The PDK used here is ASAP7 with modified .lib files: the timing, capacitance and power values were changed, while the .lef, .gds and wire RC files are unchanged. All results below are for the modified .lib, and differ from what the original PDK gives.

## src/rtl/uart_calc_core.sv

```systemverilog
// Byte-stream calculator: collects two little-endian operands and a command, runs the ALU,
// then converts |result| to packed BCD with an iterative double-dabble.
module uart_calc_core #(
  parameter int unsigned WIDTH      = 16,
  parameter int unsigned BCD_DIGITS = 5,
  parameter int unsigned TIMEOUT    = 1000000
) (
  input  logic                    clk,
  input  logic                    reset,
  input  logic [7:0]              rx_data,
  input  logic                    rx_ready,
  output logic [WIDTH-1:0]        op1,
  output logic [WIDTH-1:0]        op2,
  output logic [1:0]              alu_ctrl,
  output logic [WIDTH-1:0]        result,
  output logic [4*BCD_DIGITS-1:0] bcd,
  output logic                    negative,
  output logic                    carry,
  output logic                    result_valid,
  output logic                    busy,
  output logic                    error,
  output logic [2:0]              stage
);

  localparam int unsigned NumBytes = WIDTH / 8;
  localparam int unsigned TmoW     = $clog2(TIMEOUT + 1);
  localparam int unsigned CntW     = $clog2(WIDTH + 1);
  localparam int unsigned BcdW     = 4 * BCD_DIGITS;

  typedef enum logic [2:0] {
    StWaitOp1 = 3'd0,
    StWaitOp2 = 3'd1,
    StWaitCmd = 3'd2,
    StExec    = 3'd3,
    StConv    = 3'd4
  } state_e;

  state_e            state;
  logic [1:0]        byte_cnt;
  logic [TmoW-1:0]   tmo_cnt;
  logic [CntW-1:0]   conv_cnt;
  logic [WIDTH-1:0]  bin_sh;
  logic [BcdW-1:0]   bcd_sh;
  logic [BcdW-1:0]   bcd_adj;
  logic [WIDTH:0]    sum;
  logic [WIDTH-1:0]  alu_res;
  logic [WIDTH-1:0]  mag;
  logic              borrow;
  logic              last_byte;
  logic [4:0]        byte_lsb;

  assign stage     = state;
  assign busy      = (state == StExec) || (state == StConv);
  assign last_byte = (byte_cnt == 2'(NumBytes - 1));
  assign byte_lsb  = {byte_cnt, 3'b000};

  always_comb begin
    sum    = {1'b0, op1} + {1'b0, op2};
    borrow = op1 < op2;
    unique case (alu_ctrl)
      2'b00:   alu_res = sum[WIDTH-1:0];
      2'b01:   alu_res = op1 - op2;
      2'b10:   alu_res = op1 & op2;
      default: alu_res = op1 | op2;
    endcase
    mag = (alu_ctrl == 2'b01 && borrow) ? (op2 - op1) : alu_res;
  end

  // Add-3 correction on every digit >= 5 before each shift.
  always_comb begin
    bcd_adj = bcd_sh;
    for (int i = 0; i < int'(BCD_DIGITS); i++) begin
      if (bcd_sh[4*i +: 4] >= 4'd5) bcd_adj[4*i +: 4] = bcd_sh[4*i +: 4] + 4'd3;
    end
  end

  always_ff @(posedge clk or posedge reset) begin
    if (reset) begin
      state        <= StWaitOp1;
      byte_cnt     <= '0;
      tmo_cnt      <= '0;
      conv_cnt     <= '0;
      bin_sh       <= '0;
      bcd_sh       <= '0;
      op1          <= '0;
      op2          <= '0;
      alu_ctrl     <= '0;
      result       <= '0;
      bcd          <= '0;
      negative     <= 1'b0;
      carry        <= 1'b0;
      result_valid <= 1'b0;
      error        <= 1'b0;
    end else begin
      error <= 1'b0;
      unique case (state)
        StWaitOp1, StWaitOp2, StWaitCmd: begin
          if (rx_ready) begin
            tmo_cnt <= '0;
            if (state == StWaitCmd) begin
              if (rx_data[7:2] == 6'd0) begin
                alu_ctrl <= rx_data[1:0];
                state    <= StExec;
              end else begin
                error <= 1'b1;
                state <= StWaitOp1;
              end
            end else begin
              if (state == StWaitOp1) begin
                if (byte_cnt == 2'd0) begin
                  // Starting a new transaction wipes the previous display.
                  op1          <= WIDTH'(rx_data);
                  op2          <= WIDTH'(op2[7:0]);
                  result       <= '0;
                  bcd          <= '0;
                  negative     <= 1'b0;
                  carry        <= 1'b0;
                  result_valid <= 1'b0;
                end else begin
                  op1[byte_lsb +: 8] <= rx_data;
                end
              end else begin
                op2[byte_lsb +: 8] <= rx_data;
              end
              if (last_byte) begin
                byte_cnt <= '0;
                state    <= (state == StWaitOp1) ? StWaitOp2 : StWaitCmd;
              end else begin
                byte_cnt <= byte_cnt + 2'd1;
              end
            end
          end else if (state != StWaitOp1 || byte_cnt != 2'd0) begin
            if (tmo_cnt == TmoW'(TIMEOUT - 1)) begin
              error    <= 1'b1;
              state    <= StWaitOp1;
              byte_cnt <= '0;
              tmo_cnt  <= '0;
            end else begin
              tmo_cnt <= tmo_cnt + 1'b1;
            end
          end else begin
            tmo_cnt <= '0;
          end
        end
        StExec: begin
          if (rx_ready) error <= 1'b1;
          result   <= alu_res;
          carry    <= (alu_ctrl == 2'b00) ? sum[WIDTH] : (alu_ctrl == 2'b01) ? borrow : 1'b0;
          negative <= (alu_ctrl == 2'b01) && borrow;
          bin_sh   <= mag;
          bcd_sh   <= '0;
          conv_cnt <= '0;
          state    <= StConv;
        end
        StConv: begin
          if (rx_ready) error <= 1'b1;
          if (conv_cnt == CntW'(WIDTH)) begin
            bcd          <= bcd_sh;
            result_valid <= 1'b1;
            state        <= StWaitOp1;
          end else begin
            bcd_sh   <= {bcd_adj[BcdW-2:0], bin_sh[WIDTH-1]};
            bin_sh   <= {bin_sh[WIDTH-2:0], 1'b0};
            conv_cnt <= conv_cnt + 1'b1;
          end
        end
        default: state <= StWaitOp1;
      endcase
    end
  end

endmodule

```

## config.mk

```make
export PLATFORM = asap7
export DESIGN_NAME = uart_calc_core
export DESIGN_NICKNAME = d
export VERILOG_FILES = /design/src/rtl/uart_calc_core.sv
export SDC_FILE = /design/constraint.sdc
export NUM_CORES = 1
export LEC_CHECK = 0
export BUFFER_PORTS_ARGS = -buffer_cell BUFx4_ASAP7_75t_R
export CAP_MARGIN = 20
export CORE_UTILIZATION = 60
export CORNER = WC
export CTS_CLUSTER_DIAMETER = 40
export DETAILED_ROUTE_END_ITERATION = 12
export PLACE_DENSITY = 0.93
export SLEW_MARGIN = 10
export SYNTH_ARGS = -nofsm -noshare
export SYNTH_HDL_FRONTEND = slang
export SYNTH_SLANG_ARGS = --single-unit
export WC_NLDM_LIB_FILES = /design/modified/asap7sc7p5t_AO_RVT_SS_nldm_211120.lib /design/modified/asap7sc7p5t_INVBUF_RVT_SS_nldm_220122.lib /design/modified/asap7sc7p5t_OA_RVT_SS_nldm_211120.lib /design/modified/asap7sc7p5t_SIMPLE_RVT_SS_nldm_211120.lib /design/modified/asap7sc7p5t_SEQ_RVT_SS_nldm_220123.lib
```

## constraint.sdc

```tcl
# times in ps, capacitances in fF
create_clock -name clk -period 850 [get_ports clk]
set_clock_uncertainty 5 [all_clocks]
set_input_delay 170 -clock clk [delete_from_list [all_inputs] [get_ports clk]]
set_output_delay 170 -clock clk [all_outputs]
set_load 1 [all_outputs]
```

## asap7_excerpts/config.mk

```make
# Some lines of asap7/config.mk
# A value set with ?= is a default, which the design's own settings replace.
export DONT_USE_CELLS          = *x1p*_ASAP7* *xp*_ASAP7*
export DONT_USE_CELLS          += SDF* ICG*
export IO_PLACER_H             ?= M4
export IO_PLACER_V             ?= M5
export PLACE_DENSITY ?= 0.60
export MIN_ROUTING_LAYER       ?= M2
export MIN_CLK_ROUTING_LAYER   ?= M4
export MAX_ROUTING_LAYER       ?= M7
```

## asap7_excerpts/tech.lef

```lef
# Some lines of asap7/lef/asap7_tech_1x_201209.lef
LAYER M1
  TYPE ROUTING ;
  DIRECTION VERTICAL ;
  PITCH 0.036 ;
  WIDTH 0.018 ;
END M1
LAYER M2
  TYPE ROUTING ;
  DIRECTION HORIZONTAL ;
  WIDTH 0.018 ;
  PITCH 0.045 0.036 ;
END M2
LAYER M3
  TYPE ROUTING ;
  DIRECTION VERTICAL ;
  PITCH 0.036 ;
  WIDTH 0.018 ;
END M3
LAYER M4
  TYPE ROUTING ;
  DIRECTION HORIZONTAL ;
  PITCH 0.048 ;
  WIDTH 0.024 ;
END M4
LAYER M5
  TYPE ROUTING ;
  DIRECTION VERTICAL ;
  PITCH 0.048 ;
  WIDTH 0.024 ;
END M5
LAYER M6
  TYPE ROUTING ;
  DIRECTION HORIZONTAL ;
  PITCH 0.064 ;
  WIDTH 0.032 ;
END M6
LAYER M7
  TYPE ROUTING ;
  DIRECTION VERTICAL ;
  PITCH 0.064 ;
  WIDTH 0.032 ;
  TYPE ROUTING ;
  DIRECTION VERTICAL ;
END M7
# Some lines of asap7/lef/asap7sc7p5t_28_R_1x_220121a.lef
SITE asap7sc7p5t
  CLASS CORE ;
  SIZE 0.054 BY 0.270 ;
END asap7sc7p5t
```

## asap7_excerpts/setRC.tcl

```tcl
# Some lines of asap7/setRC.tcl
# kohm/um and fF/um, for estimates until the routed wires are extracted.
set_layer_rc -layer M2 -resistance 4.62311E-02 -capacitance 1.84542E-01
set_layer_rc -layer M3 -resistance 3.63251E-02 -capacitance 1.53955E-01
set_layer_rc -layer M4 -resistance 2.03083E-02 -capacitance 1.89434E-01
set_layer_rc -layer M5 -resistance 1.93005E-02 -capacitance 1.71593E-01
set_layer_rc -layer M6 -resistance 1.18619E-02 -capacitance 1.76146E-01
set_layer_rc -layer M7 -resistance 1.25311E-02 -capacitance 1.47030E-01
set_wire_rc -signal -resistance 3.23151E-02 -capacitance 1.73323E-01
set_wire_rc -clock -resistance 5.13971E-02 -capacitance 1.44549E-01
```

## asap7_excerpts/modified/cells.lib

```liberty
/* modified .lib: these are not the original PDK's values */
/* An excerpt, not the whole library; the values are the modified ones that the flow read. It holds,
   for a selection of cell families, the type with the most total area after synthesis (run 1). It
   also covers part of the worst setup path after layout (run 1). Some of that path's arcs have
   their delay table, with only the index points near the path's slews and loads. Where several
   tables fit an arc's edges, the slowest sets its delay; tables that set no delay on this path are
   left out. The other tables are samples, cut to their first index points. Units and nominal
   conditions, the same in each file, are given once. Everything else is left out. */
/* /design/modified/asap7sc7p5t_AO_RVT_SS_nldm_211120.lib (modified) */
library (asap7sc7p5t_AO_RVT_SS_nldm_211120) {
  delay_model : table_lookup;
  capacitive_load_unit (1,ff);
  leakage_power_unit : "1pW";
  time_unit : "1ps";
  voltage_unit : "1V";
  nom_voltage : 0.63;
  lu_table_template (delay_template_7x7_x1) {
    variable_1 : input_net_transition;
    variable_2 : total_output_net_capacitance;
  }
  power_lut_template (power_template_7x7_x1) {
    variable_1 : input_transition_time;
    variable_2 : total_output_net_capacitance;
  }
  cell (AO21x1_ASAP7_75t_R) {
    area : 0.08748;
    leakage_power () {
      value : 1132.85;
    }
    pin (Y) {
      direction : output;
      function : "(A1 * A2) + (B)";
      max_capacitance : 46.08;
      internal_power () {
        related_pin : "B";
        when : "(!A1 * !A2)";
        rise_power (power_template_7x7_x1) {
          index_1 ("5, 10, 20");
          index_2 ("0.72, 1.44");
          values ( \
            "0.0743107, 0.0767484", \
            "0.0721581, 0.0746902", \
            "0.0682005, 0.0704408" \
          );
        }
      }
    }
    pin (A1) {
      direction : input;
      capacitance : 0.452765;
      rise_capacitance : 0.452765;
      fall_capacitance : 0.446213;
    }
    pin (A2) {
      direction : input;
      capacitance : 0.464862;
      rise_capacitance : 0.464652;
      fall_capacitance : 0.464862;
    }
    pin (B) {
      direction : input;
      capacitance : 0.465644;
      rise_capacitance : 0.4623;
      fall_capacitance : 0.465644;
    }
  }
  cell (AOI211x1_ASAP7_75t_R) {
    area : 0.17496;
    pin (Y) {
      direction : output;
      function : "(!A1 * !B * !C) + (!A2 * !B * !C)";
      max_capacitance : 46.08;
      timing () {
        related_pin : "B";
        timing_sense : negative_unate;
        timing_type : combinational;
        when : "(!A1 * A2 * !C)";
        cell_rise (delay_template_7x7_x1) {
          index_1 ("20, 40");
          index_2 ("1.44, 2.88, 5.76, 11.52");
          values ( \
            "21.7437, 31.8043, 51.7297, 91.5938", \
            "25.0364, 35.1472, 55.1856, 94.9117" \
          );
        }
      }
    }
    pin (A1) {
      direction : input;
      capacitance : 0.669443;
      rise_capacitance : 0.667158;
      fall_capacitance : 0.669443;
    }
    pin (A2) {
      direction : input;
      capacitance : 0.741719;
      rise_capacitance : 0.733358;
      fall_capacitance : 0.741719;
    }
    pin (B) {
      direction : input;
      capacitance : 0.721702;
      rise_capacitance : 0.714016;
      fall_capacitance : 0.721702;
    }
    pin (C) {
      direction : input;
      capacitance : 0.79588;
      rise_capacitance : 0.79588;
      fall_capacitance : 0.793371;
    }
  }
}
/* /design/modified/asap7sc7p5t_INVBUF_RVT_SS_nldm_220122.lib (modified) */
library (asap7sc7p5t_INVBUF_RVT_SS_nldm_211120) {
  lu_table_template (delay_template_7x7_x1) {
    variable_1 : input_net_transition;
    variable_2 : total_output_net_capacitance;
  }
  cell (BUFx2_ASAP7_75t_R) {
    area : 0.0729;
    leakage_power () {
      value : 1056.1;
    }
    pin (Y) {
      direction : output;
      function : "A";
      max_capacitance : 92.16;
      timing () {
        related_pin : "A";
        timing_sense : positive_unate;
        timing_type : combinational;
        cell_rise (delay_template_7x7_x1) {
          index_1 ("5, 10, 20");
          index_2 ("1.44, 2.88, 5.76");
          values ( \
            "26.1156, 31.7841, 42.121", \
            "28.1455, 33.8394, 44.0699", \
            "31.9898, 37.6323, 47.9787" \
          );
        }
      }
    }
    pin (A) {
      direction : input;
      capacitance : 0.501435;
      rise_capacitance : 0.501435;
      fall_capacitance : 0.501311;
    }
  }
  cell (INVx1_ASAP7_75t_R) {
    area : 0.04374;
    leakage_power () {
      value : 551.583;
    }
    pin (Y) {
      direction : output;
      function : "!A";
      max_capacitance : 46.08;
      timing () {
        related_pin : "A";
        timing_sense : negative_unate;
        timing_type : combinational;
        cell_rise (delay_template_7x7_x1) {
          index_1 ("20, 40, 80");
          index_2 ("5.76, 11.52");
          values ( \
            "44.8412, 79.4166", \
            "52.026, 86.4963", \
            "66.3062, 100.884" \
          );
        }
      }
    }
    pin (A) {
      direction : input;
      capacitance : 0.601917;
      rise_capacitance : 0.601917;
      fall_capacitance : 0.601236;
    }
  }
}
/* /design/modified/asap7sc7p5t_OA_RVT_SS_nldm_211120.lib (modified) */
library (asap7sc7p5t_OA_RVT_SS_nldm_211120) {
  lu_table_template (delay_template_7x7_x1) {
    variable_1 : input_net_transition;
    variable_2 : total_output_net_capacitance;
  }
  cell (OA21x2_ASAP7_75t_R) {
    area : 0.10206;
    leakage_power () {
      value : 1572.28;
    }
    pin (Y) {
      direction : output;
      function : "(A1 * B) + (A2 * B)";
      max_capacitance : 92.16;
      timing () {
        related_pin : "A2";
        timing_sense : positive_unate;
        timing_type : combinational;
        cell_rise (delay_template_7x7_x1) {
          index_1 ("20, 40");
          index_2 ("1.44, 2.88");
          values ( \
            "46.4729, 54.2298", \
            "55.0048, 62.7282" \
          );
        }
      }
    }
    pin (A1) {
      direction : input;
      capacitance : 0.451444;
      rise_capacitance : 0.447331;
      fall_capacitance : 0.451444;
    }
    pin (A2) {
      direction : input;
      capacitance : 0.477773;
      rise_capacitance : 0.477773;
      fall_capacitance : 0.477088;
    }
    pin (B) {
      direction : input;
      capacitance : 0.467815;
      rise_capacitance : 0.467815;
      fall_capacitance : 0.462481;
    }
  }
}
/* /design/modified/asap7sc7p5t_SIMPLE_RVT_SS_nldm_211120.lib (modified) */
library (asap7sc7p5t_SIMPLE_RVT_SS_nldm_211120) {
  lu_table_template (delay_template_7x7_x1) {
    variable_1 : input_net_transition;
    variable_2 : total_output_net_capacitance;
  }
  power_lut_template (power_template_7x7_x1) {
    variable_1 : input_transition_time;
    variable_2 : total_output_net_capacitance;
  }
  cell (AND3x1_ASAP7_75t_R) {
    area : 0.08748;
    leakage_power () {
      value : 874.524;
    }
    pin (Y) {
      direction : output;
      function : "(A * B * C)";
      max_capacitance : 46.08;
      timing () {
        related_pin : "A";
        timing_sense : positive_unate;
        timing_type : combinational;
        cell_rise (delay_template_7x7_x1) {
          index_1 ("5, 10, 20");
          index_2 ("0.72, 1.44");
          values ( \
            "30.0976, 35.5728", \
            "31.2337, 36.6766", \
            "33.8379, 39.2968" \
          );
        }
      }
    }
    pin (A) {
      direction : input;
      capacitance : 0.460881;
      rise_capacitance : 0.459519;
      fall_capacitance : 0.460881;
    }
    pin (B) {
      direction : input;
      capacitance : 0.429352;
      rise_capacitance : 0.429352;
      fall_capacitance : 0.421667;
    }
    pin (C) {
      direction : input;
      capacitance : 0.428688;
      rise_capacitance : 0.428688;
      fall_capacitance : 0.419518;
    }
  }
  cell (FAx1_ASAP7_75t_R) {
    area : 0.20412;
    pin (CON) {
      direction : output;
      function : "(!A * !B) + (!A * !CI) + (!B * !CI)";
      max_capacitance : 46.08;
      timing () {
        related_pin : "B";
        timing_sense : negative_unate;
        timing_type : combinational;
        when : "(A * !CI)";
        cell_fall (delay_template_7x7_x1) {
          index_1 ("80, 160, 320");
          index_2 ("0.72, 1.44");
          values ( \
            "33.0596, 39.4033", \
            "43.7139, 52.3358", \
            "58.2538, 69.8549" \
          );
        }
      }
    }
    pin (SN) {
      direction : output;
      function : "(A * B * !CI) + (A * !B * CI) + (!A * B * CI) + (!A * !B * !CI)";
      max_capacitance : 46.08;
    }
    pin (A) {
      direction : input;
      capacitance : 1.31151;
      rise_capacitance : 1.31151;
      fall_capacitance : 1.30893;
    }
    pin (B) {
      direction : input;
      capacitance : 1.43502;
      rise_capacitance : 1.43423;
      fall_capacitance : 1.43502;
    }
    pin (CI) {
      direction : input;
      capacitance : 1.08896;
      rise_capacitance : 1.08537;
      fall_capacitance : 1.08896;
    }
  }
  cell (MAJx2_ASAP7_75t_R) {
    area : 0.13122;
    leakage_power () {
      value : 1156.98;
    }
    pin (Y) {
      direction : output;
      function : "(A * B) + (A * C) + (B * C)";
      max_capacitance : 92.16;
    }
    pin (A) {
      direction : input;
      capacitance : 0.433586;
      rise_capacitance : 0.433363;
      fall_capacitance : 0.433586;
    }
    pin (B) {
      direction : input;
      capacitance : 0.816059;
      rise_capacitance : 0.809507;
      fall_capacitance : 0.816059;
    }
    pin (C) {
      direction : input;
      capacitance : 0.688444;
      rise_capacitance : 0.688444;
      fall_capacitance : 0.687113;
    }
  }
  cell (NAND2x1_ASAP7_75t_R) {
    area : 0.08748;
    leakage_power () {
      value : 469.154;
    }
    pin (Y) {
      direction : output;
      function : "(!A) + (!B)";
      max_capacitance : 46.08;
      timing () {
        related_pin : "A";
        timing_sense : negative_unate;
        timing_type : combinational;
        cell_rise (delay_template_7x7_x1) {
          index_1 ("5, 10, 20");
          index_2 ("0.72, 1.44");
          values ( \
            "16.6058, 21.8713", \
            "18.4298, 23.7405", \
            "22.3544, 27.6329" \
          );
        }
      }
      internal_power () {
        related_pin : "B";
        rise_power (power_template_7x7_x1) {
          index_1 ("5, 10, 20");
          index_2 ("0.72, 1.44");
          values ( \
            "0.195091, 0.201193", \
            "0.187079, 0.194719", \
            "0.180857, 0.184978" \
          );
        }
      }
    }
    pin (A) {
      direction : input;
      capacitance : 1.01739;
      rise_capacitance : 1.01739;
      fall_capacitance : 0.981662;
    }
    pin (B) {
      direction : input;
      capacitance : 1.01689;
      rise_capacitance : 1.01679;
      fall_capacitance : 1.01689;
    }
  }
  cell (NOR2x1_ASAP7_75t_R) {
    area : 0.08748;
    leakage_power () {
      value : 797.993;
    }
    pin (Y) {
      direction : output;
      function : "(!A * !B)";
      max_capacitance : 46.08;
      timing () {
        related_pin : "A";
        timing_sense : negative_unate;
        timing_type : combinational;
        cell_rise (delay_template_7x7_x1) {
          index_1 ("5, 10, 20");
          index_2 ("0.72, 1.44");
          values ( \
            "17.0125, 22.6857", \
            "19.0037, 24.7189", \
            "22.4507, 28.2086" \
          );
        }
      }
    }
    pin (A) {
      direction : input;
      capacitance : 0.902597;
      rise_capacitance : 0.876568;
      fall_capacitance : 0.902597;
    }
    pin (B) {
      direction : input;
      capacitance : 0.917428;
      rise_capacitance : 0.917428;
      fall_capacitance : 0.915774;
    }
  }
  cell (OR3x1_ASAP7_75t_R) {
    area : 0.08748;
    leakage_power () {
      value : 540.783;
    }
    pin (Y) {
      direction : output;
      function : "(A) + (B) + (C)";
      max_capacitance : 46.08;
      timing () {
        related_pin : "A";
        timing_sense : positive_unate;
        timing_type : combinational;
        cell_rise (delay_template_7x7_x1) {
          index_1 ("5, 10");
          index_2 ("0.72, 1.44, 2.88");
          values ( \
            "13.4756, 16.8894, 23.431", \
            "14.6972, 18.1278, 24.7003" \
          );
        }
      }
    }
    pin (A) {
      direction : input;
      capacitance : 0.538195;
      rise_capacitance : 0.538195;
      fall_capacitance : 0.53747;
    }
    pin (B) {
      direction : input;
      capacitance : 0.500685;
      rise_capacitance : 0.494223;
      fall_capacitance : 0.500685;
    }
    pin (C) {
      direction : input;
      capacitance : 0.501196;
      rise_capacitance : 0.49244;
      fall_capacitance : 0.501196;
    }
  }
  cell (TIEHIx1_ASAP7_75t_R) {
    area : 0.04374;
    leakage_power () {
      value : 0.756108;
    }
    pin (H) {
      direction : output;
      function : "1";
    }
  }
  cell (XNOR2x2_ASAP7_75t_R) {
    area : 0.16038;
    leakage_power () {
      value : 2099.17;
    }
    pin (Y) {
      direction : output;
      function : "(A * B) + (!A * !B)";
      max_capacitance : 92.16;
      timing () {
        related_pin : "A";
        timing_sense : positive_unate;
        timing_type : combinational;
        when : "B";
        cell_rise (delay_template_7x7_x1) {
          index_1 ("5, 10, 20");
          index_2 ("1.44, 2.88");
          values ( \
            "27.0698, 32.0655", \
            "28.1932, 33.1907", \
            "30.4073, 35.3957" \
          );
        }
      }
    }
    pin (A) {
      direction : input;
      capacitance : 0.893169;
      rise_capacitance : 0.892363;
      fall_capacitance : 0.893169;
    }
    pin (B) {
      direction : input;
      capacitance : 0.850203;
      rise_capacitance : 0.850203;
      fall_capacitance : 0.765912;
    }
  }
}
/* /design/modified/asap7sc7p5t_SEQ_RVT_SS_nldm_220123.lib (modified) */
library (asap7sc7p5t_SEQ_RVT_SS_nldm_220123) {
  lu_table_template (delay_template_7x7) {
    variable_1 : input_net_transition;
    variable_2 : total_output_net_capacitance;
  }
  power_lut_template (passive_power_template_7x1) {
    variable_1 : input_transition_time;
  }
  cell (DFFASRHQNx1_ASAP7_75t_R) {
    area : 0.37908;
    leakage_power () {
      value : 2963.25;
    }
    pin (QN) {
      direction : output;
      function : "IQN";
      max_capacitance : 46.08;
      timing () {
        related_pin : "CLK";
        timing_sense : non_unate;
        timing_type : rising_edge;
        cell_fall (delay_template_7x7) {
          index_1 ("20, 40");
          index_2 ("2.88, 5.76");
          values ( \
            "96.301, 114.381", \
            "102.385, 120.453" \
          );
        }
      }
    }
    pin (CLK) {
      direction : input;
      capacitance : 0.351525;
      rise_capacitance : 0.351525;
      fall_capacitance : 0.351051;
      internal_power () {
        when : "(!D * !RESETN * !SETN * !QN)";
        rise_power (passive_power_template_7x1) {
          index_1 ("5, 10, 20");
          values ( \
            "0.195287, 0.19384, 0.19155" \
          );
        }
      }
    }
    pin (D) {
      direction : input;
      capacitance : 0.427527;
      rise_capacitance : 0.427527;
      fall_capacitance : 0.422571;
    }
    pin (RESETN) {
      direction : input;
      capacitance : 0.57026;
      rise_capacitance : 0.57026;
      fall_capacitance : 0.567863;
    }
    pin (SETN) {
      direction : input;
      capacitance : 0.831392;
      rise_capacitance : 0.831392;
      fall_capacitance : 0.830979;
    }
    ff (IQN,IQNN) {
      clear : "!SETN";
      clocked_on : "CLK";
      next_state : "!D";
      preset : "!RESETN";
    }
  }
}
```

The following results are with the modified .lib, not the original.
Cells and area after synthesis (run 1), for the excerpt's cell types:

Instances and area
* DFFASRHQNx1: count 140, area of all instances 53.071 µm²
* AO21x1: count 98, area of all instances 8.573 µm²
* NAND2x1: count 80, area of all instances 6.998 µm²
* OA21x2: count 59, area of all instances 6.022 µm²
* BUFx2: count 70, area of all instances 5.103 µm²
* INVx1: count 112, area of all instances 4.899 µm²
* MAJx2: count 37, area of all instances 4.855 µm²
* AND3x1: count 54, area of all instances 4.724 µm²
* XNOR2x2: count 25, area of all instances 4.010 µm²
* NOR2x1: count 45, area of all instances 3.937 µm²
* OR3x1: count 44, area of all instances 3.849 µm²
* AOI211x1: count 5, area of all instances 0.875 µm²
* FAx1: count 3, area of all instances 0.612 µm²
* TIEHIx1: count 1, area of all instances 0.044 µm²
* types not in the excerpt (35): count 313, area of all instances 38.200 µm²
* total: count 1086, area of all instances 145.771 µm²

Cell delays on the worst setup path of the routed design (run 1):

Loads are pin plus wire capacitance. Wire resistance can move a delay away from a plain table lookup.

* path type: flip-flop to flip-flop
* launch clock arrival: 133.7 ps

Arcs
* DFFASRHQNx1: timing arc CLK->QN, edge in and out rise->fall, wire delay to the input 0.0 ps, slew at the input 24.0 ps, fanout 6, load capacitance 5.50 fF, cell delay 113.7 ps, arrival at the output 247.3 ps
* INVx1: timing arc A->Y, edge in and out fall->rise, wire delay to the input 0.4 ps, slew at the input 76.5 ps, fanout 7, load capacitance 6.09 fF, cell delay 66.9 ps, arrival at the output 314.6 ps
* FAx1: timing arc B->CON, edge in and out rise->fall, wire delay to the input 0.3 ps, slew at the input 95.3 ps, fanout 2, load capacitance 1.40 fF, cell delay 41.4 ps, arrival at the output 356.3 ps
* MAJx2: timing arc C->Y, edge in and out fall->fall, wire delay to the input 0.1 ps, slew at the input 44.1 ps, fanout 2, load capacitance 1.59 fF, cell delay 38.7 ps, arrival at the output 395.1 ps
* OA211x2: timing arc A2->Y, edge in and out fall->fall, wire delay to the input 0.2 ps, slew at the input 16.8 ps, fanout 1, load capacitance 0.88 fF, cell delay 66.5 ps, arrival at the output 461.8 ps
* AOI211x1: timing arc B->Y, edge in and out fall->rise, wire delay to the input 0.1 ps, slew at the input 28.8 ps, fanout 4, load capacitance 3.61 fF, cell delay 38.2 ps, arrival at the output 500.0 ps
* OAI21x1: timing arc A1->Y, edge in and out rise->fall, wire delay to the input 0.4 ps, slew at the input 66.9 ps, fanout 5, load capacitance 3.00 fF, cell delay 47.6 ps, arrival at the output 548.1 ps
* AOI221x1: timing arc A2->Y, edge in and out fall->rise, wire delay to the input 0.2 ps, slew at the input 56.5 ps, fanout 17, load capacitance 12.35 fF, cell delay 101.4 ps, arrival at the output 649.6 ps
* OA31x2: timing arc A1->Y, edge in and out rise->rise, wire delay to the input 1.1 ps, slew at the input 211.6 ps, fanout 1, load capacitance 0.82 fF, cell delay 119.7 ps, arrival at the output 770.3 ps
* OA21x2: timing arc A2->Y, edge in and out rise->rise, wire delay to the input 0.1 ps, slew at the input 30.5 ps, fanout 1, load capacitance 0.75 fF, cell delay 47.3 ps, arrival at the output 817.7 ps

* arrival: 817.7 ps
* data required time: 950.1 ps
* setup slack: 132.3 ps

The following results are with the modified .lib, not the original.
==> summary.md, run 1 <==
| Metric | Value |
|---|---|
| Status | `completed` |
| End of the worst hold path | `bin_sh[7]$_DFFE_PP0P_` |
| Pwr Density | `6190 nW/um^2` |
| Hold violation total from the final report | `0` |
| Antenna-violating nets left | `0` |
| Area fraction of the dominant cell type after synthesis | `0.364` |
| Classification of the worst setup path | `reg2reg` |
| Count of antenna diodes in the layout | `0` |
| Highest-count cells in the layout ignoring fill and taps | `140 x DFFASRHQNx1_ASAP7_75t_R, 140 x TIEHIx1_ASAP7_75t_R, 111 x INVx1_ASAP7_75t_R` |
| Startpoint of the lowest-slack register-to-register path | `op2[1]$_DFFE_PP0P_` |
| Capture point of the worst reg-to-reg path | `bin_sh[15]$_DFFE_PP0P_` |
| Final clock period utilization by the worst path | `0.844` |
| Required arrival time at the worst endpoint | `950 ps` |
| Final core area utilization | `0.684` |
| Number of setup buffers added after CTS | `0` |
| Total global-route track usage | `0.123` |
| Worst slack, placed | `143 ps` |
| Final Wtd Congestion | `between 0.6 and 0.7` |
| Sequential share of power | `0.235` |
| Overflow left after global routing | `0` |
| Mean number of vias per cell | `between 8 and 9` |
| Final design area excluding fillers | `164 sq um` |
| CTS Buf Count | `17` |
| Largest stage delay on the critical path | `120 ps` |
| Top post-synthesis cells by area | `DFFASRHQNx1_ASAP7_75t_R 36%, AO21x1_ASAP7_75t_R 5.9%, NAND2x1_ASAP7_75t_R 4.8%` |
| Chip Width | `17.6 microns` |
| Fraction of power consumed by the clock network | `0.125` |
| Top Ports | `approximately 90` |
| Total via count in the routed design | `11,100` |
| Maximum Capacitance Violations | `0` |
| Number of nets at the end of the flow | `around 1,300` |
| Area growth syn-to-layout | `12.2%` |
| TritonCTS clock tree | `done` |
| Min-delay src | `bin_sh[7]$_DFFE_PP0P_` |
| CTS Sinks | `140` |
| Via count of the first global-routing pass | `9,709` |
| Max Clock Freq | `1.39 GHz` |
| Data arrival time at the worst-slack endpoint | `818 ps` |
| Worst path setup slack after routing | `132 ps` |
| Largest net degree at the start of global routing | `99` |
| Worst hold slack | `between 60 and 70 ps` |
| Synth area leader | `DFFASRHQNx1_ASAP7_75t_R` |
| Total number of H-tree levels | `4` |
| Detailed-route wire length | `3130 microns` |
| Critical-path cell list | `INVx1 -> FAx1 -> MAJx2 -> OA211x2 -> AOI211x1 -> OAI21x1 -> AOI221x1 -> OA31x2 -> OA21x2` |
| Clk Tree Root Cell | `BUFx4_ASAP7_75t_R` |
| Internal | `around 0.55 mW` |
| Number of slew-limit violations in the final report | `0` |
| Wire length of the first global-routing pass | `4960 microns` |
| Type of the tightest min-delay check | `reg2reg` |
| DP HPWL | `between 2000 and 2500 microns` |
| Core Area | `239 sq um` |
| Floorplan row count | `57` |
| Worst setup SP type | `flip-flop` |
| Net switching power of the design | `0.457 mW` |
| Clock transition time at the flip-flop clock pins of the worst setup and hold paths | `24 ps` |
| Share of post-route cells with drive strength above 1 | `0.304` |
| Hold Path Stages | `1` |
| Cell family with the largest share of critical-path delay | `compound AO/OA/AOI/OAI gates` |
| Relative slew margins | `0.169` |
| Unrepaired setup endpoints after global routing | `false` |
| Die Outline Area | `309 sq um` |
| Die H | `17.6 microns` |
| Crit path buf inv count | `1` |
| Distinct cell type count of the synthesized netlist | `49` |
| Routed wirelength normalized by instance count | `2.25 microns` |
| Drt first pass iters | `4` |
| Static leakage | `1100 nW` |
| # setup viols final | `0` |
| Clock network latency to the later pin of the worst-skew pair | `136 ps` |
| Beginning of the critical path | `op2[1]$_DFFE_PP0P_` |
| Path depth of the worst reg2reg path | `9` |
| Most used DFF post-synth | `DFFASRHQNx1_ASAP7_75t_R` |
| Quantity of hold-fixing buffers added after cts | `0` |
| Combined area of all synthesized cells | `about 150 sq um` |
| Final critical delay including setup and external delays | `718 ps` |
| Relative contribution of combinational cells to total power | `0.640` |
| Post-synthesis cell count | `between 1,000 and 1,500` |
| Critical Path Slowest Stage Cell | `OA31x2_ASAP7_75t_R` |
| Effective utilization at floorplan | `0.609` |
| Largest fanout on the critical path | `17` |
| Residual DRC | `0` |
| Pin slew with the least headroom to its limit | `266 ps` |
| Worst reg-to-reg setup slack | `between 100 and 150 ps` |
| Worst vdd ir | `roughly 2.7 mV` |
| Count of cells resized by post-cts repair | `0` |
| Count of state elements after synthesis | `between 100 and 150` |
| Register area share after synthesis | `0.364` |
| Count of synthesis-stage warnings from yosys | `1` |
| Switching Share | `0.452` |
| Placed inst area | `between 150 and 200 sq um` |
| Avg Synthesized Cell Area | `~0.13 sq um` |
| Setup TNS | `0 ps` |
| Crit end category | `flip-flop` |
| Longest Clk Path Bufs | `2` |
| Port buffer count | `between 80 and 90` |
| Number of design-rule violations left by the first detailed-router iteration | `507` |
| Async SR Flop Fraction | `1.00` |
-- per-stage QoR --
step           std cells  power (mW)
2_1_floorplan       1225       0.783
6_report            1387        1.01
3_3_place_gp        1355       0.867
4_1_cts             1387        1.00
3_5_place_dp        1355       0.875
5_1_grt             1387        1.05
-- power by group through the flow --
stage | combinational, mW | clock, mW | sequential [mW]
2_1_floorplan | 0.584 | 0 | 0.199
3_5_place_dp | 0.638 | 0 | 0.237
3_3_place_gp | 0.632 | 0 | 0.235
6_report | 0.648 | 0.127 | 0.237
5_1_grt | 0.677 | 0.132 | 0.242
4_1_cts | 0.642 | 0.127 | 0.236
-- state kept, by name (all words and copies together) (netlist names) --
| name | flops |
|---|---|
| bcd_sh | 20 |
| conv_cnt | 5 |
| tmo_cnt | 20 |
| carry | 1 |
| error | 1 |
| op1 | 16 |
| negative | 1 |
| bin_sh | 16 |
| byte_cnt | 2 |
| stage | 3 |
| op2 | 16 |
| result | 16 |
| alu_ctrl | 2 |
| bcd | 20 |
| result_valid | 1 |
-- worst max path at each step --
stage	to	slack [ps]	depth (start not counted)
after floorplan	alu_ctrl[0]$_DFFE_PP0P_	176	1
after global placement	bin_sh[15]$_DFFE_PP0P_	164	9
after detailed placement	bin_sh[15]$_DFFE_PP0P_	143	9
after CTS	bin_sh[15]$_DFFE_PP0P_	137	9
after global routing	bin_sh[15]$_DFFE_PP0P_	112	9
final	bin_sh[15]$_DFFE_PP0P_	132	9
-- cell usage after synthesis (8+ instances only) --
master and n:
DFFASRHQNx1_ASAP7_75t_R 140, INVx1_ASAP7_75t_R 112, AO21x1_ASAP7_75t_R 98, NAND2x1_ASAP7_75t_R 80, BUFx2_ASAP7_75t_R 70, OA21x2_ASAP7_75t_R 59
AND3x1_ASAP7_75t_R 54, AND2x2_ASAP7_75t_R 48, NOR2x1_ASAP7_75t_R 45, OR3x1_ASAP7_75t_R 44, OAI21x1_ASAP7_75t_R 43, MAJx2_ASAP7_75t_R 37
OAI22x1_ASAP7_75t_R 36, OA211x2_ASAP7_75t_R 31, XNOR2x2_ASAP7_75t_R 25, OR2x2_ASAP7_75t_R 21, OR4x1_ASAP7_75t_R 21, AOI21x1_ASAP7_75t_R 17
XOR2x2_ASAP7_75t_R 14, AO22x1_ASAP7_75t_R 12, AO32x1_ASAP7_75t_R 10, AO221x1_ASAP7_75t_R 8
-- cell type report --
class / instances / area [sq um]
multi-input combinational: 748 / 80.7
fill: 1150 / 75.7
sequential: 140 / 53.1
timing repair buffer: 98 / 9.78
tie: 140 / 6.12
inverter: 115 / 5.10
clock buffer: 23 / 4.55
tap: 114 / 3.32
clock inverter: 9 / 0.991
-- worst reg2reg max path: cells and delay by family, from the launching register on --
| family | cells | stage delay, ps |
|---|---|---|
| fa+ha+maj | 2 | 81 |
| compound gates | 6 | 423 |
| buf+inv | 1 | 67 |
| flops | 1 | 114 |
-- routing by layer --
metal,track usage,wire [microns],share of wire,vias to the layer above
M2,0.318,1060,0.34,6037
M4,0.0340,482,0.15,91
M6,0,3,0.00096,0
M5,0.0244,80,0.026,4
M3,0.231,1500,0.48,1043
M1,-,-,-,3961
M7,0,0,0,-
-- cell families after synthesis --
family                     synth area share
adders and majority gates            0.0375
xor gates and xnor gates             0.0453
DFF                                   0.364
AOI/OAI and AO/OA                     0.267
buffers and inverters                0.0822
other                              0.000300
and+or+nand+nor                       0.204
(Power assumes the default switching activity.)
==> run 2, diff against run 1 <==
--- a/config.mk
+++ b/config.mk
@@ -5,13 +5,14 @@
 export SDC_FILE = /design/constraint.sdc
 export NUM_CORES = 1
 export LEC_CHECK = 0
+export ABC_AREA = 1
 export BUFFER_PORTS_ARGS = -buffer_cell BUFx4_ASAP7_75t_R
 export CAP_MARGIN = 20
-export CORE_UTILIZATION = 60
+export CORE_UTILIZATION = 56
 export CORNER = WC
 export CTS_CLUSTER_DIAMETER = 40
 export DETAILED_ROUTE_END_ITERATION = 12
-export PLACE_DENSITY = 0.93
+export PLACE_DENSITY = 0.91
 export SLEW_MARGIN = 10
 export SYNTH_ARGS = -nofsm -noshare
 export SYNTH_HDL_FRONTEND = slang
==> constraint.sdc (replaced) <==
# times in ps, capacitances in fF
create_clock -name clk -period 630 [get_ports clk]
set_clock_uncertainty 5 [all_clocks]
set_input_delay 126 -clock clk [delete_from_list [all_inputs] [get_ports clk]]
set_output_delay 126 -clock clk [all_outputs]
set_load 1 [all_outputs]
The following results are with the modified .lib, not the original.
==> run 2 against run 1 <==
Net effect: sequential cell count unchanged; sequential power increased by 19%; hold slack worse by 43 ps.
==> summary.md, run 2 <==
| Metric | Value |
|---|---|
| Crit end category | `output pin` |
| Overflow left after global routing | `0` |
| Cell with the most instances after synthesis | `INVx1_ASAP7_75t_R` |
| Type of the tightest min-delay check | `in2reg` |
| Share of post-route cells with drive strength above 1 | `0.236` |
| Top post-synthesis cells by area | `DFFASRHQNx1_ASAP7_75t_R 34%, AOI21x1_ASAP7_75t_R 13%, INVx1_ASAP7_75t_R 7.9%` |
| Floorplan row count | `a little over 60` |
| Relative slew margins | `0.233` |
| Final clock period utilization by the worst path | `0.924` |
| Synth area leader | `DFFASRHQNx1_ASAP7_75t_R` |
| Antenna-violating nets left | `0` |
| Pin slew with the least headroom to its limit | `245 ps` |
| Largest net degree at the start of global routing | `83` |
| Area growth syn-to-layout | `12.5%` |
| Critical Path Slowest Stage Cell | `DFFASRHQNx1_ASAP7_75t_R` |
| Crit path buf inv count | `3` |
| Residual DRC | `0` |
| Wire length of the first global-routing pass | `5290 microns` |
| Via count of the first global-routing pass | `approximately 11,000` |
| Top Ports | `around 90` |
| Data arrival time at the worst-slack endpoint | `451 ps` |
| Total via count in the routed design | `11,700` |
| Relative contribution of combinational cells to total power | `0.691` |
| # setup viols final | `0` |
| CTS Sinks | `140` |
| Net switching power of the design | `0.729 mW` |
| Critical-path cell list | `INVx2 -> AND3x1 -> BUFx3 -> AO21x1 -> BUFx4` |
| Final Wtd Congestion | `0.632` |
| Register area share after synthesis | `0.338` |
| DP HPWL | `2650 microns` |
| Highest Signal Layer | `M5` |
| Final critical delay including setup and external delays | `582 ps` |
| Quantity of hold-fixing buffers added after cts | `0` |
| Clock network latency to the later pin of the worst-skew pair | `136 ps` |
| Hold violation total from the final report | `0` |
| Sequential share of power | `0.194` |
| Pwr Density | `8220 nW/um^2` |
| Total number of H-tree levels | `4` |
| Distinct cell type count of the synthesized netlist | `45` |
| Number of setup buffers added after CTS | `0` |
| M2 layer wirelength in the final routing | `between 1000 and 1500 microns` |
| Highest-count cells in the layout ignoring fill and taps | `283 x INVx1_ASAP7_75t_R, 175 x AOI21x1_ASAP7_75t_R, 140 x DFFASRHQNx1_ASAP7_75t_R, 140 x TIEHIx1_ASAP7_75t_R` |
| Mean number of vias per cell | `about 7.1` |
| Count of cells resized by post-cts repair | `0` |
| Die Outline Area | `around 350 sq um` |
| Length of routed M3 wiring | `between 1500 and 2000 microns` |
| Required arrival time at the worst endpoint | `499 ps` |
| Total global-route track usage | `0.117` |
| Registers with the most flip-flops | `bcd: 20 flops, bcd_sh: 20 flops, tmo_cnt: 20 flops` |
| Post-synthesis cell count | `1,307` |
| Count of antenna diodes in the layout | `0` |
| Maximum Capacitance Violations | `0` |
| Number of slew-limit violations in the final report | `0` |
| Port buffer count | `88` |
| Longest Clk Path Bufs | `2` |
| Async SR Flop Fraction | `1.00` |
| Largest fanout on the critical path | `21` |
| Detailed-route wire length | `between 3000 and 4000 microns` |
| Classification of the worst setup path | `reg2out` |
| Number of nets at the end of the flow | `1,512` |
| Max Clock Freq | `1.72 GHz` |
| Cell family with the largest share of critical-path delay | `buffers and inverters` |
| Most used DFF post-synth | `DFFASRHQNx1_ASAP7_75t_R` |
| Fraction of power consumed by the clock network | `0.114` |
| Largest stage delay on the critical path | `88 ps` |
| Most frequent standard cell in the layout excluding fill and tap cells | `INVx1_ASAP7_75t_R` |
| Worst hold slack | `26.8 ps` |
| Synth top cells by count | `284 x INVx1_ASAP7_75t_R, 175 x AOI21x1_ASAP7_75t_R, 140 x DFFASRHQNx1_ASAP7_75t_R, 89 x AO21x1_ASAP7_75t_R, 75 x AND2x2_ASAP7_75t_R` |
| Number of design-rule violations left by the first detailed-router iteration | `320` |
| Switching Share | `0.503` |
| Worst slack, placed | `about 87 ps` |
| Avg Synthesized Cell Area | `0.120 sq um` |
| Static leakage | `1200 nW` |
| Area fraction of the dominant cell type after synthesis | `0.338` |
| Status | `completed` |
| Drt first pass iters | `4` |
| Die H | `about 19 microns` |
| CTS Buf Count | `17` |
| Combined area of all synthesized cells | `157 sq um` |
| Worst vdd ir | `3.78 mV` |
| Count of state elements after synthesis | `140` |
| Detailed-routed wire length on M4 | `approximately 420 microns` |
| Setup TNS | `0 ps` |
| Core Area | `275 sq um` |
| Unrepaired setup endpoints after global routing | `false` |
| Clock transition time at the flip-flop clock pins of the worst setup and hold paths | `26 ps` |
| Count of synthesis-stage warnings from yosys | `1` |
| Worst path setup slack after routing | `47.7 ps` |
| Worst setup SP type | `flip-flop` |
| Routed wirelength normalized by instance count | `a little over 2 microns` |
| Chip Width | `18.7 microns` |
| Internal | `about 0.7 mW` |
| Clk Tree Root Cell | `BUFx4_ASAP7_75t_R` |
| Effective utilization at floorplan | `0.571` |
| TritonCTS clock tree | `done` |
run 2: cell count changes in the layout (fill, tap and decap cells not counted), sizes merged, moves of 26 or more:
cell   before  now
AND2       49   77
OAI22      36    1
INV       123  312
OAI21      43   13
AOI21      17  175
MAJ        37    7
OA21       59   33
run 2: area by class of cell:
cell class              count  area, sq um
clock buffers              18         3.63
clock inverters            14         2.00
fillers                  1314         98.3
inverters                 301         13.5
multi-input cells         799         84.7
flip-flops and latches    140         53.1
well taps                 122         3.56
tie cells                 140         6.12
repair buffers             99         9.93
run 2: cells by family after synthesis:
family | count (synthesis) | share of synthesized area
compound gates | 393 | 0.282
buf+inv | 367 | 0.122
simple gates | 346 | 0.197
flops | 140 | 0.338
xor+xnor | 50 | 0.0511
fa+ha+maj | 10 | 0.00976
other cells | 1 | 0.000279
run 2: path summary, 6_finish.rpt:
path / from / to / slack (ps) / cells past startpoint
worst min-delay path: rx_data[7] / op1[7]$_DFFE_PP0P_ / 27 / 2
min in group asynchronous: reset / bcd[14]$_DFFE_PP0P_ / 62 / 2
worst max-delay path: stage[2]$_DFFE_PP0P_ / busy / 48 / 5
max in group asynchronous: reset / bcd[3]$_DFFE_PP0P_ / 384 / 3
worst min register to register: tmo_cnt[9]$_DFFE_PP0P_ / tmo_cnt[9]$_DFFE_PP0P_ / 72 / 1
worst max register to register: op2[1]$_DFFE_PP0P_ / negative$_DFFE_PP0P_ / 73 / 11
run 2: power by group through the flow:
stage                     clock (mW)  sequential (mW)  combinational [mW]
final                          0.166            0.282                1.00
after global routing           0.174            0.286                1.05
after CTS                      0.166            0.281               0.996
after detailed placement           0            0.284               0.991
after global placement             0            0.281               0.975
after floorplan                    0            0.257               0.873
run 2: layer usage:
metal | vias to the layer above | track usage
M1 | 4427 | -
M2 | 6283 | 0.274
M3 | 854 | 0.244
M4 | 96 | 0.0258
M5 | 0 | 0.0296
M6 | 0 | 0
M7 | - | 0
run 2: metrics by stage:
| stage | power, mW | cell area (sq um) | util | std cells |
|---|---|---|---|---|
| final | 1.45 | 177 | 0.642 | 1633 |
| after global routing | 1.51 | 177 | 0.642 | 1633 |
| after CTS | 1.44 | 177 | 0.642 | 1633 |
| after detailed placement | 1.27 | 171 | 0.622 | 1601 |
| after global placement | 1.26 | 171 | 0.622 | 1601 |
| after floorplan | 1.13 | 163 | - | 1446 |
==> run 3, diff against run 2 <==
--- a/config.mk
+++ b/config.mk
@@ -12,7 +12,7 @@
 export CORNER = WC
 export CTS_CLUSTER_DIAMETER = 40
 export DETAILED_ROUTE_END_ITERATION = 12
-export PLACE_DENSITY = 0.91
+export PLACE_DENSITY = 0.81
 export SLEW_MARGIN = 10
 export SYNTH_ARGS = -nofsm -noshare
 export SYNTH_HDL_FRONTEND = slang
The following results are with the modified .lib, not the original.
==> run 3 against run 2 <==
Net effect: combinational power about the same; register-to-register slack improved by 5 ps; sequential cell count unchanged; critical path depth shrank 1; first-iteration DRC count down 7.5%; routed wire length fell by 1.7%; critical endpoint unchanged; die area unchanged; via count up 0.63%; clock power shrank 2%; largest cell class unchanged; worst setup slack gained 25 ps; sequential power barely moved; global-route usage is 0.21 points lower.
==> summary.md, run 3 (synthesis gave the netlist of run 2 again) <==
| Metric | Value |
|---|---|
| Status | `completed` |
| Max Clock Freq | `about 1.8 GHz` |
| TritonCTS clock tree | `done` |
| Number of inserted filler cells in the final layout | `1,438` |
| Relative contribution of combinational cells to total power | `0.692` |
| Relative slew margins | `0.258` |
| Required arrival time at the worst endpoint | `499 ps` |
| Classification of the worst setup path | `reg2out` |
| Count of cells resized by post-cts repair | `0` |
| Pwr Density | `8190 nW/um^2` |
| Core Area | `275 sq um` |
| Largest fanout on the critical path | `11` |
| Wire length of the first global-routing pass | `just over 5000 microns` |
| Layout Cells excl Fill | `roughly 1,600` |
| Residual DRC | `0` |
| Maximum Capacitance Violations | `0` |
| Net switching power of the design | `0.713 mW` |
| Floorplan row count | `around 60` |
| Area growth syn-to-layout | `12.0%` |
| Crit end category | `output pin` |
| Effective utilization at floorplan | `0.571` |
| Registers with the most flip-flops | `bcd: 20 flops, bcd_sh: 20 flops, tmo_cnt: 20 flops` |
| Internal | `0.725 mW` |
| Area of the multi-input gates | `approximately 85 sq um` |
| Chip Width | `18.7 microns` |
| Register area | `between 50 and 60 sq um` |
| Final critical delay including setup and external delays | `558 ps` |
| CTS Buf Count | `17` |
| Number of nets at the end of the flow | `1,511` |
| CTS Sinks | `140` |
| Static leakage | `between 1000 and 1500 nW` |
| Instance count after placement with tap cells included | `1,600` |
| Total global-route track usage | `0.115` |
| Antenna-violating nets left | `0` |
| Worst setup SP type | `flip-flop` |
| Mean number of vias per cell | `7.19` |
| M2 layer usage reported by global route | `0.281` |
| GRT M3 Usage | `0.234` |
| # setup viols final | `0` |
| Unrepaired setup endpoints after global routing | `false` |
| Drt first pass iters | `4` |
| Switching Share | `0.495` |
| Total via count in the routed design | `11,700` |
| Highest-count cells in the layout ignoring fill and taps | `283 x INVx1_ASAP7_75t_R, 175 x AOI21x1_ASAP7_75t_R, 140 x DFFASRHQNx1_ASAP7_75t_R, 140 x TIEHIx1_ASAP7_75t_R` |
| Final Wtd Congestion | `0.616` |
| Top Ports | `89` |
| Count of antenna diodes in the layout | `0` |
| Clock transition time at the flip-flop clock pins of the worst setup and hold paths | `25 ps` |
| Quantity of hold-fixing buffers added after cts | `0` |
| Type of the tightest min-delay check | `in2reg` |
| Fraction of power consumed by the clock network | `0.112` |
| Detailed-route wire length | `3250 microns` |
| Number of design-rule violations left by the first detailed-router iteration | `296` |
| Sequential share of power | `0.195` |
| Most frequent standard cell in the layout excluding fill and tap cells | `INVx1_ASAP7_75t_R` |
| DP HPWL | `2580 microns` |
| Final clock period utilization by the worst path | `0.885` |
| Share of post-route cells with drive strength above 1 | `0.235` |
| GR Util M4 | `0.0274` |
| Clk Tree Root Cell | `BUFx4_ASAP7_75t_R` |
| Largest net degree at the start of global routing | `75` |
| Worst vdd ir | `3.92 mV` |
| Data arrival time at the worst-slack endpoint | `about 430 ps` |
| Via count of the first global-routing pass | `10,400` |
| Hold violation total from the final report | `0` |
| Longest Clk Path Bufs | `2` |
| Clock network latency to the later pin of the worst-skew pair | `137 ps` |
| Number of slew-limit violations in the final report | `0` |
| Die Outline Area | `351 sq um` |
| Number of setup buffers added after CTS | `0` |
| Pin slew with the least headroom to its limit | `237 ps` |
| Port buffer count | `88` |
| Overflow left after global routing | `0` |
| Layer with the highest usage | `M2` |
| Routed wirelength normalized by instance count | `1.99 microns` |
| Total number of H-tree levels | `4` |
| Setup TNS | `0 ps` |
| Die H | `between 15 and 20 microns` |
-- run 3: changes by cell type in the layout (fill, tap and decap cells not counted), sizes merged --
| cell | change |
|---|---|
| CKINVDC | -3 |
| INV | -2 |
| BUF | +3 |
-- run 3: area by class of cell --
type	instances	area share
clock buffers	22	0.0239
clock inverters	9	0.00415
inverters	301	0.0768
multi-input cells	799	0.482
flip-flops and latches	140	0.302
well taps	122	0.0202
tie cells	140	0.0348
repair buffers	98	0.0558
-- run 3: path summary, 6_finish.rpt --
check / startpoint / end / slack (ps) / depth (start not counted)
worst max-delay path: stage[0]$_DFFE_PP0P_ / busy / 72 / 4
worst min-delay path: rx_data[0] / op2[0]$_DFFE_PP0P_ / 28 / 2
max in group asynchronous: reset / result[14]$_DFFE_PP0P_ / 397 / 3
worst min register to register: tmo_cnt[9]$_DFFE_PP0P_ / tmo_cnt[9]$_DFFE_PP0P_ / 74 / 1
min in group asynchronous: reset / negative$_DFFE_PP0P_ / 57 / 2
worst max register to register: op2[1]$_DFFE_PP0P_ / negative$_DFFE_PP0P_ / 78 / 11
-- run 3: power by group through the flow --
stage / sequential (mW) / combinational, mW / clock, mW
after floorplan: 0.257 / 0.873 / 0
after global placement: 0.281 / 0.981 / 0
after detailed placement: 0.283 / 0.988 / 0
after CTS: 0.280 / 0.991 / 0.164
after global routing: 0.285 / 1.05 / 0.171
final: 0.281 / 0.996 / 0.162
-- run 3: per-layer routing --
| metal | up-vias | wire, microns |
|---|---|---|
| M7 | - | 0 |
| M6 | 0 | 0 |
| M5 | 0 | 62 |
| M4 | 67 | 401 |
| M3 | 822 | 1600 |
| M2 | 6421 | 1180 |
| M1 | 4424 | - |
-- run 3: stage by stage --
step	total power, mW	worst slack [ps]	utilization	hold WS [ps]	area, sq um
after floorplan	1.13	155	-	67.6	163
after global placement	1.26	97.5	0.622	72.1	171
after detailed placement	1.27	84.8	0.622	71.8	171
after CTS	1.43	73.7	0.639	24.8	176
after global routing	1.50	53.2	0.639	19.2	176
final	1.44	72.5	0.639	28.4	176
-- run 3: critical path, cell delays in order, from the launching register on --
cell                     delay, ps
DFFASRHQNx1_ASAP7_75t_R        100
NOR2x1_ASAP7_75t_R              46
BUFx2_ASAP7_75t_R               60
AO21x1_ASAP7_75t_R              37
BUFx4_ASAP7_75t_R               47
